**src/rtl/mac_acc_drain.sv**
```systemverilog
// mac_acc_drain: snapshot four accumulator lanes and stream them out as narrow valid/ready beats
//   clk, rst_n                  clock, asynchronous active-low reset
//   i_mode[1:0]                 lane grouping (single/dual/quad), latched on capture
//   i_capture                   snapshot request
//   i_in0..i_in3                accumulator lanes, i_in0 least significant
//   o_busy                      stream in flight
//   o_out_data, o_out_valid     current beat, beat valid
//   i_out_ready                 consumer accepts beat
//   o_out_last                  final beat of a logical result
//   o_drop, i_drop_clr          sticky ignored-capture flag and its clear
module mac_acc_drain #(
  parameter int MAC_MIN_WIDTH = 8,
  parameter int MAC_ACC_WIDTH = 4*MAC_MIN_WIDTH
) (
  input  logic                     clk,
  input  logic                     rst_n,
  input  logic [1:0]               i_mode,
  input  logic                     i_capture,
  input  logic [MAC_ACC_WIDTH-1:0] i_in0,
  input  logic [MAC_ACC_WIDTH-1:0] i_in1,
  input  logic [MAC_ACC_WIDTH-1:0] i_in2,
  input  logic [MAC_ACC_WIDTH-1:0] i_in3,
  output logic                     o_busy,
  output logic [MAC_MIN_WIDTH-1:0] o_out_data,
  output logic                     o_out_valid,
  input  logic                     i_out_ready,
  output logic                     o_out_last,
  output logic                     o_drop,
  input  logic                     i_drop_clr
);
  localparam logic [1:0] MAC_SINGLE = 2'd0;
  localparam logic [1:0] MAC_DUAL   = 2'd1;
  localparam logic [1:0] MAC_QUAD   = 2'd2;
  localparam logic [0:0] IDLE = 1'b0;
  localparam logic [0:0] SEND = 1'b1;
  localparam int B  = MAC_ACC_WIDTH / MAC_MIN_WIDTH;
  localparam int N  = 4 * B;
  localparam int CW = $clog2(N);
  localparam logic [CW-1:0] LAST_CNT = CW'(N - 1);
  localparam logic [CW:0]   G1 = (CW+1)'(B);
  localparam logic [CW:0]   G2 = (CW+1)'(2 * B);
  logic [0:0]                 r_state;
  logic [4*MAC_ACC_WIDTH-1:0] r_sr;
  logic [1:0]                 r_mode;
  logic [CW-1:0]              r_cnt;
  logic                       r_drop;
  logic                       w_send;
  logic                       w_hs;
  logic                       w_done;
  logic                       w_load;
  logic [CW:0]                w_cnt1;
  always_comb begin
    w_send = (r_state == SEND);
    w_hs   = w_send & i_out_ready;
    w_done = w_hs & (r_cnt == LAST_CNT);
    // a capture is accepted when idle or exactly on the completing handshake
    w_load = i_capture & (~w_send | w_done);
    w_cnt1 = {1'b0, r_cnt} + 1'b1;
  end
  assign o_busy      = w_send;
  assign o_out_valid = w_send;
  assign o_out_data  = r_sr[MAC_MIN_WIDTH-1:0];
  assign o_drop      = r_drop;
  // unknown mode encodings fall back to single grouping
  assign o_out_last  = w_send & ((r_mode == MAC_QUAD) ? (r_cnt == LAST_CNT) :
                                 (r_mode == MAC_DUAL) ? ((w_cnt1 % G2) == '0) :
                                                        ((w_cnt1 % G1) == '0));
  always_ff @(posedge clk or negedge rst_n) begin
    if (!rst_n) begin
      r_state <= IDLE;
      r_sr    <= '0;
      r_mode  <= MAC_SINGLE;
      r_cnt   <= '0;
      r_drop  <= 1'b0;
    end else begin
      r_state <= w_load ? SEND : w_done ? IDLE : r_state;
      r_sr    <= w_load ? {i_in3, i_in2, i_in1, i_in0} : w_hs ? (r_sr >> MAC_MIN_WIDTH) : r_sr;
      r_mode  <= w_load ? i_mode : r_mode;
      r_cnt   <= (w_load | w_done) ? '0 : w_hs ? w_cnt1[CW-1:0] : r_cnt;
      // a new drop takes priority over a simultaneous clear
      r_drop  <= (w_send & i_capture & ~w_done) | (r_drop & ~i_drop_clr);
    end
  end
endmodule

```
**config.mk**
```make
export PLATFORM = asap7
export DESIGN_NAME = mac_acc_drain
export DESIGN_NICKNAME = d
export VERILOG_FILES = /design/src/rtl/mac_acc_drain.sv
export SDC_FILE = /design/constraint.sdc
export NUM_CORES = 1
export LEC_CHECK = 0
export BUFFER_PORTS_ARGS = -buffer_cell BUFx2_ASAP7_75t_R
export CAP_MARGIN = 30
export CORE_ASPECT_RATIO = 1.25
export CORE_MARGIN = 0.75
export CORE_UTILIZATION = 45
export CORNER = WC
export CTS_BUF_LIST = BUFx16f_ASAP7_75t_R
export DETAILED_ROUTE_END_ITERATION = 10
export PLACE_DENSITY = 0.65
export SLEW_MARGIN = 20
export SYNTH_ARGS = -nofsm -noshare
export SYNTH_HDL_FRONTEND = slang
export SYNTH_SLANG_ARGS = --single-unit
```
**constraint.sdc**
```tcl
# times in ps, capacitances in fF
create_clock -name clk -period 510 [get_ports clk]
set_clock_uncertainty 15 [all_clocks]
set_input_delay 76.5 -clock clk [delete_from_list [all_inputs] [get_ports clk]]
set_output_delay 76.5 -clock clk [all_outputs]
set_load 1 [all_outputs]
```
==> summary.txt, run 1 <==
Status
  • Outcome: complete, but fails checks
  • Failing checks: negative hold slack

Setup path
  • Reg2reg end: r_sr[7]$_DFFE_PN0P_
  • Worst path max stage delay: 91 ps
  • Critical path's top delay family: flip-flops
  • CP Launch Point: r_cnt[2]$_DFFE_PN0P_
  • End of the critical path: o_out_last
  • CP most frequent cell: BUFx2
  • CP max FO: 5
  • Worst reg2reg path startpoint: r_cnt[3]$_DFFE_PN0P_
  • CP required: 419 ps
  • Critical setup path kind: reg -> out
  • Reg2reg setup slack: 47 ps
  • R2R depth: 6
  • CP startpoint kind: register
  • Worst path slowest cell: DFFASRHQNx1
  • Worst EP arrival: 387 ps
  • WP buf/inv: 3
  • CP cell instances: BUFx2, OA211x2, OR5x1, INVx1, BUFx2
  • Critical Path Stages: 5
  • CP endpoint kind: output pin

Timing
  • Final-report setup violation count: 0
  • Peak Freq: 2.089 GHz
  • WHS: -4.306 ps
  • Min cycle time layout: about 480 ps
  • Setup TNS: 0 ps
  • Hold Vio Cnt, Final: 3
  • Max Slew Vio Count: 0
  • Rel. slew slack: 36.53%
  • Unrepaired setup endpoints after global routing: false
  • Worst-Margin Slew: 203.1 ps
  • Final worst-path cycle share: between 90% and 100%

Die
  • FP Rows: 62
  • Chip width: roughly 15 um
  • Initial core utilization: 45.43%
  • Area of the die: 276.0 um^2
  • Core Region: 226.0 um^2
  • Die H: 18.39 um
  • I/O pin count: 147

Final layout
  • Layout cell share with drive strength beyond 1: 36.72%
  • Area occupied by multi-input gates: 44.54 um^2
  • Most common cell after layout, fill and taps aside: BUFx2
  • Register area: 51.55 um^2
  • Net count, final: between 1000 and 1500
  • Number of fill cells: approximately 1200
  • Fin util: between 50 and 60%
  • Post-route cell area: 126.4 um^2
  • Area grow syn2layout: 23.12%
  • Most frequent cells in the layout: 155 x BUFx2, 136 x DFFASRHQNx1, 136 x TIEHIx1
  • ANT cells: 0

Synthesis
  • Largest family of logic cells by synthesized area: compound AO/OA/AOI/OAI gates
  • Compound-gate portion of the synthesized area: 31.47%
  • Register bit total from synthesis: 136
  • XOR/XNOR Fraction of Synth Area: 0.3124%
  • Post-synthesis adder-cell area fraction: 0%
  • Synth cell types: 26
  • Cells after synthesis: 626
  • Post-synthesis simple-gate area fraction: 11.60%
  • Post-Syn Area: 102.7 um^2
  • Post-synthesis sequential area ratio: 50.21%
  • Ys Warns: 1
  • Average size of a mapped cell: approximately 0.16 um^2

CTS
  • Clock Latency Late Sink: 85 ps
  • Cts repair resizes: 0
  • CTS Sinks: 136
  • Clock transition at the registers of the reported paths: roughly 16 ps
  • # Post-CTS Setup Buffers: 0
  • H-tree Lvls: 4
  • CTS Hold Bufs: 0
  • CTS Buf Count: 17
  • Clk buf depth: 2
  • CTS tree: built
  • Root Buffer: BUFx16f

GRT
  • Total grt overflow: 0
  • First-pass GRT wire length: around 3400 um
  • Vias in the first global route: roughly 7000
  • GRT Util Overall: a little under a tenth
  • Largest net degree at the start of global routing: 71

Pwr
  • Leakage power: 1202 nW
  • Pwr/cell area: between 8000 and 9000 nW/um^2
  • Worst VDD drop: 3.066 mV
  • Total power: 1.102 mW

Detailed routing
  • Drt initial violations: 190
  • M3 wire len: 1048 um
  • First-pass DRT Iterations: 4
  • WL M2: 785 um
  • M4 wire length: 164 um
  • Via count: 6954
  • Final ANT Viol Nets: 0
  • Drt wl/cell: between 2 and 2.5 um
  • Vias per inst: about 6.8
  • Routed wire length: 2086 um
  • DRC: 0

Min path
  • Hold WC Path Type: in -> async

Run
  • Max Cap Viol: 0

Place
  • Input/output buffers: 146
  • Placed cell area: 119.9 um^2
  • GP Congestion: 0.5476
  • Dpl hpwl: 1491 um
==> area by class of cell <==
type | count | share of cell area, %
tap | 124 | 2.860
timing repair buffer | 170 | 10.44
clock buffer | 17 | 4.314
inverter | 24 | 0.8304
multi-input combinational | 399 | 35.24
sequential | 136 | 40.78
tie | 136 | 4.706
clock inverter | 14 | 0.8304
==> state kept, by name (all words and copies together) (netlist names) <==
name and count:
r_cnt 4, r_sr 128, r_mode 2, o_busy 1, o_drop 1
==> synth_stat cells, drive strengths merged <==
| cell | instances | area share [%] |
|---|---|---|
| XOR2 | 1 | 0.16 |
| OAI21 | 6 | 0.68 |
| NAND2 | 120 | 10 |
| OR5 | 1 | 0.11 |
| NOR2 | 3 | 0.26 |
| TIEHI | 1 | 0.043 |
| DFFASRHQN | 136 | 50 |
| OA211 | 1 | 0.11 |
| AOI22 | 118 | 17 |
| OAI22 | 2 | 0.28 |
| AO32 | 1 | 0.11 |
| AO22 | 9 | 1.2 |
| AND3 | 2 | 0.17 |
| OR2 | 1 | 0.085 |
| OR3 | 5 | 0.43 |
| OR4 | 1 | 0.099 |
| XNOR2 | 1 | 0.16 |
| BUF | 66 | 5.3 |
| AO21 | 4 | 0.34 |
| INV | 24 | 1.0 |
| OA21 | 121 | 12 |
| AND2 | 2 | 0.17 |
==> layer usage <==
layer  vias up  GRT usage, %  share of wire, %
M7           -             0                 0
M6           0             0                 0
M5           0         3.513               4.2
M4          95         2.831               7.9
M3         368         18.87                50
M2        3908         21.96                38
M1        2583             -                 -
==> how the worst min path moves through the flow <==
stage                         start               endpoint  depth (start not counted)  slack [ps]
2_1_floorplan                 rst_n     o_busy$_DFFE_PN0P_                          0          33
3_3_place_gp   r_sr[68]$_DFFE_PN0P_   r_sr[68]$_DFFE_PN0P_                          1          67
3_5_place_dp   r_sr[70]$_DFFE_PN0P_   r_sr[70]$_DFFE_PN0P_                          1          68
4_1_cts                       rst_n    r_sr[8]$_DFFE_PN0P_                          1         0.1
5_1_grt                       rst_n  r_sr[119]$_DFFE_PN0P_                          1           3
6_report                      rst_n  r_sr[119]$_DFFE_PN0P_                          1          -4
==> stage by stage <==
stage	setup slack [ps]	std cells
after floorplan	89.99	761
after global placement	60.63	989
after detailed placement	54.82	989
after CTS	25.59	1020
after global routing	18.63	1020
final	31.29	1020
==> report_power, final <==
| group | internal, mW | switching, mW | total, mW | leakage [nW] |
|---|---|---|---|---|
| sequential | 0.403 | 0.0760 | 0.479 | 364 |
| clock | 0.186 | 0.112 | 0.299 | 136 |
| combinational | 0.169 | 0.155 | 0.324 | 701 |
| total | 0.758 | 0.342 | 1.10 | 1200 |
==> cells by family (layout without fill, tap and decap cells) <==
logic type,after synthesis,after routing
flip-flops,136,136
AND/OR/NAND/NOR,135,135
buffers and inverters,90,225
XOR/XNOR,2,2
AO/OA/AOI/OAI,262,262
other,1,136
Power figures use the tool's default switching activity.
==> run 2, diff against run 1 <==
--- a/config.mk
+++ b/config.mk
@@ -11,7 +11,7 @@
 export CORE_MARGIN = 0.75
 export CORE_UTILIZATION = 45
 export CORNER = WC
-export CTS_BUF_LIST = BUFx16f_ASAP7_75t_R
+export CTS_BUF_LIST = BUFx4_ASAP7_75t_R
 export DETAILED_ROUTE_END_ITERATION = 10
 export PLACE_DENSITY = 0.65
 export SLEW_MARGIN = 20
==> summary.txt, run 2 (synthesis results as in run 1) <==
Final layout
  • Fin util: 59.61%
  • Max reg flops: approximately 130
  • Area grow syn2layout: 31.20%
  • Top reg by flops: r_sr
  • Biggest regs: r_sr (128), r_cnt (4), r_mode (2)
  • ANT cells: 0
  • Layout cell share with drive strength beyond 1: between 40% and 50%
  • Most common cell after layout, fill and taps aside: BUFx2
  • Number of fill cells: around 1100
  • Most frequent cells in the layout: 315 x BUFx2, 136 x DFFASRHQNx1, 136 x TIEHIx1
  • Final instance count without filler cells: 1183
  • Net count, final: between 1000 and 1500

Die
  • Area of the die: 276.0 um^2
  • Core Region: 226.0 um^2
  • Chip width: 15.01 um
  • Initial core utilization: between 40% and 50%
  • FP Rows: a little over 60
  • Die H: 18.39 um
  • I/O pin count: between 100 and 150

Timing
  • Max Slew Vio Count: 0
  • Rel. slew slack: 40.07%
  • Unrepaired setup endpoints after global routing: true
  • Worst-Margin Slew: 191.8 ps
  • Final worst-path cycle share: a little over nine tenths
  • Fin worst setup slack: roughly 8.4 ps
  • Final-report setup violation count: 0
  • Peak Freq: between 1.5 and 2 GHz
  • Hold Vio Cnt, Final: 0
  • Min cycle time layout: 501.6 ps

Detailed routing
  • Final ANT Viol Nets: 0
  • Routed wire length: approximately 2200 um
  • Vias per inst: 6.544
  • Drt wl/cell: approximately 1.9 um
  • First-pass DRT Iterations: 3
  • Drt initial violations: 130
  • DRC: 0
  • Via count: around 7700

Place
  • GP Congestion: roughly 0.55
  • Dpl hpwl: between 1000 and 1500 um
  • Post-Place Worst Slack: 54.82 ps
  • Post-Place Cells: 989
  • Input/output buffers: between 100 and 150

Setup path
  • CP startpoint kind: register
  • CP most frequent cell: BUFx3
  • Critical setup path kind: reg -> out
  • Worst path slowest cell: DFFASRHQNx1
  • CP required: 419 ps
  • Critical path's top delay family: flip-flops
  • Worst reg2reg path startpoint: r_cnt[2]$_DFFE_PN0P_
  • CP endpoint kind: output pin
  • CP Launch Point: r_cnt[2]$_DFFE_PN0P_
  • Worst EP arrival: 410 ps
  • WP buf/inv: 3
  • CP cell instances: BUFx3, OA211x2, OR5x1, INVx1, BUFx3
  • Worst path max stage delay: 97 ps
  • CP max FO: 3

CTS
  • H-tree Lvls: 4
  • Clk buf depth: 2
  • Root Buffer: BUFx4
  • CTS Buf Count: 17
  • CTS tree: built
  • Clock Latency Late Sink: 111 ps
  • CTS Sinks: 136
  • Clock transition at the registers of the reported paths: 34 ps

Pwr
  • Leakage power: 1267 nW
  • Worst VDD drop: 2.400 mV
  • Pwr/cell area: 7184 nW/um^2

GRT
  • First-pass GRT wire length: 3608 um
  • GRT Util Overall: 9.937%
  • Vias in the first global route: 7713
  • Total grt overflow: 0
  • Largest net degree at the start of global routing: 71

Status
  • Outcome: completed

Min path
  • Hold path startpoint: i_in2[22]
  • Hold WC Path Type: in -> reg

Run
  • Max Cap Viol: 0
==> run 2: changes by cell type in the layout (fill, tap and decap cells not counted) <==
cell     delta
BUFx3       +2
BUFx16f    -17
BUFx8       +1
BUFx2     +160
BUFx4      +17
==> run 2: worst min-delay path, delay by kind of cell <==
kind,cells,cell delay (ps)
AO/OA/AOI/OAI,1,14
buffers and inverters,2,51
AND/OR/NAND/NOR,1,17
==> run 2: path summary, 6_finish.rpt <==
kind | end | slack [ps] | cells after the start
min | r_sr[86]$_DFFE_PN0P_ | 8 | 4
min in group asynchronous | r_sr[30]$_DFFE_PN0P_ | 23 | 4
max in group asynchronous | r_sr[81]$_DFFE_PN0P_ | 386 | 4
max | o_out_last | 8 | 5
min reg2reg | r_sr[63]$_DFFE_PN0P_ | 67 | 1
max reg2reg | r_sr[20]$_DFFE_PN0P_ | 25 | 7
==> run 2: cell type report <==
class	instances	area (um^2)	share of cell area [%]
Inverter	24	1.050	0.7793
Tap cell	124	3.616	2.684
Sequential cell	136	51.55	38.27
Tie cell	136	5.949	4.416
Clock inverter	14	1.050	0.7793
Clock buffer	17	1.735	1.288
Multi-Input combinational cell	399	44.54	33.07
Timing Repair Buffer	333	25.21	18.71
==> run 2: report_power, final <==
part / leakage [nW] / internal (mW) / switching, mW
Clock: 43.6 / 0.0555 / 0.0920
Sequential: 364 / 0.399 / 0.0762
Combinational: 859 / 0.184 / 0.160
==> run 2: metrics by stage <==
stage               TNS, ps  cell area [um^2]  hold slack, ps  power [mW]
floorplan                 0             108.6           33.25      0.7502
global placement          0             119.9           67.37      0.8011
detailed placement        0             119.9           68.25      0.8071
CTS                       0             132.9         0.03438      0.9669
global route         -10.10             134.7         0.06367       1.005
finish                    0             134.7           7.734      0.9677
==> run 2: routing by layer <==
metal | vias to the layer above | track usage [%] | share of wire [%] | routed length (um)
M7 | - | 0 | 0 | 0
M6 | 0 | 0 | 0 | 0
M5 | 0 | 2.528 | 3.0 | 66
M4 | 90 | 2.831 | 8.2 | 180
M3 | 425 | 20.79 | 52 | 1156
M2 | 4317 | 22.52 | 36 | 803
M1 | 2909 | - | - | -
==> run 2: what timing repair did <==
item                                    CTS  global route
pin swaps                                 0             1
endpoints found under the setup margin    1             1
hold buffers                            137            24
setup buffers                             1             1
endpoints found under the hold margin   195            27
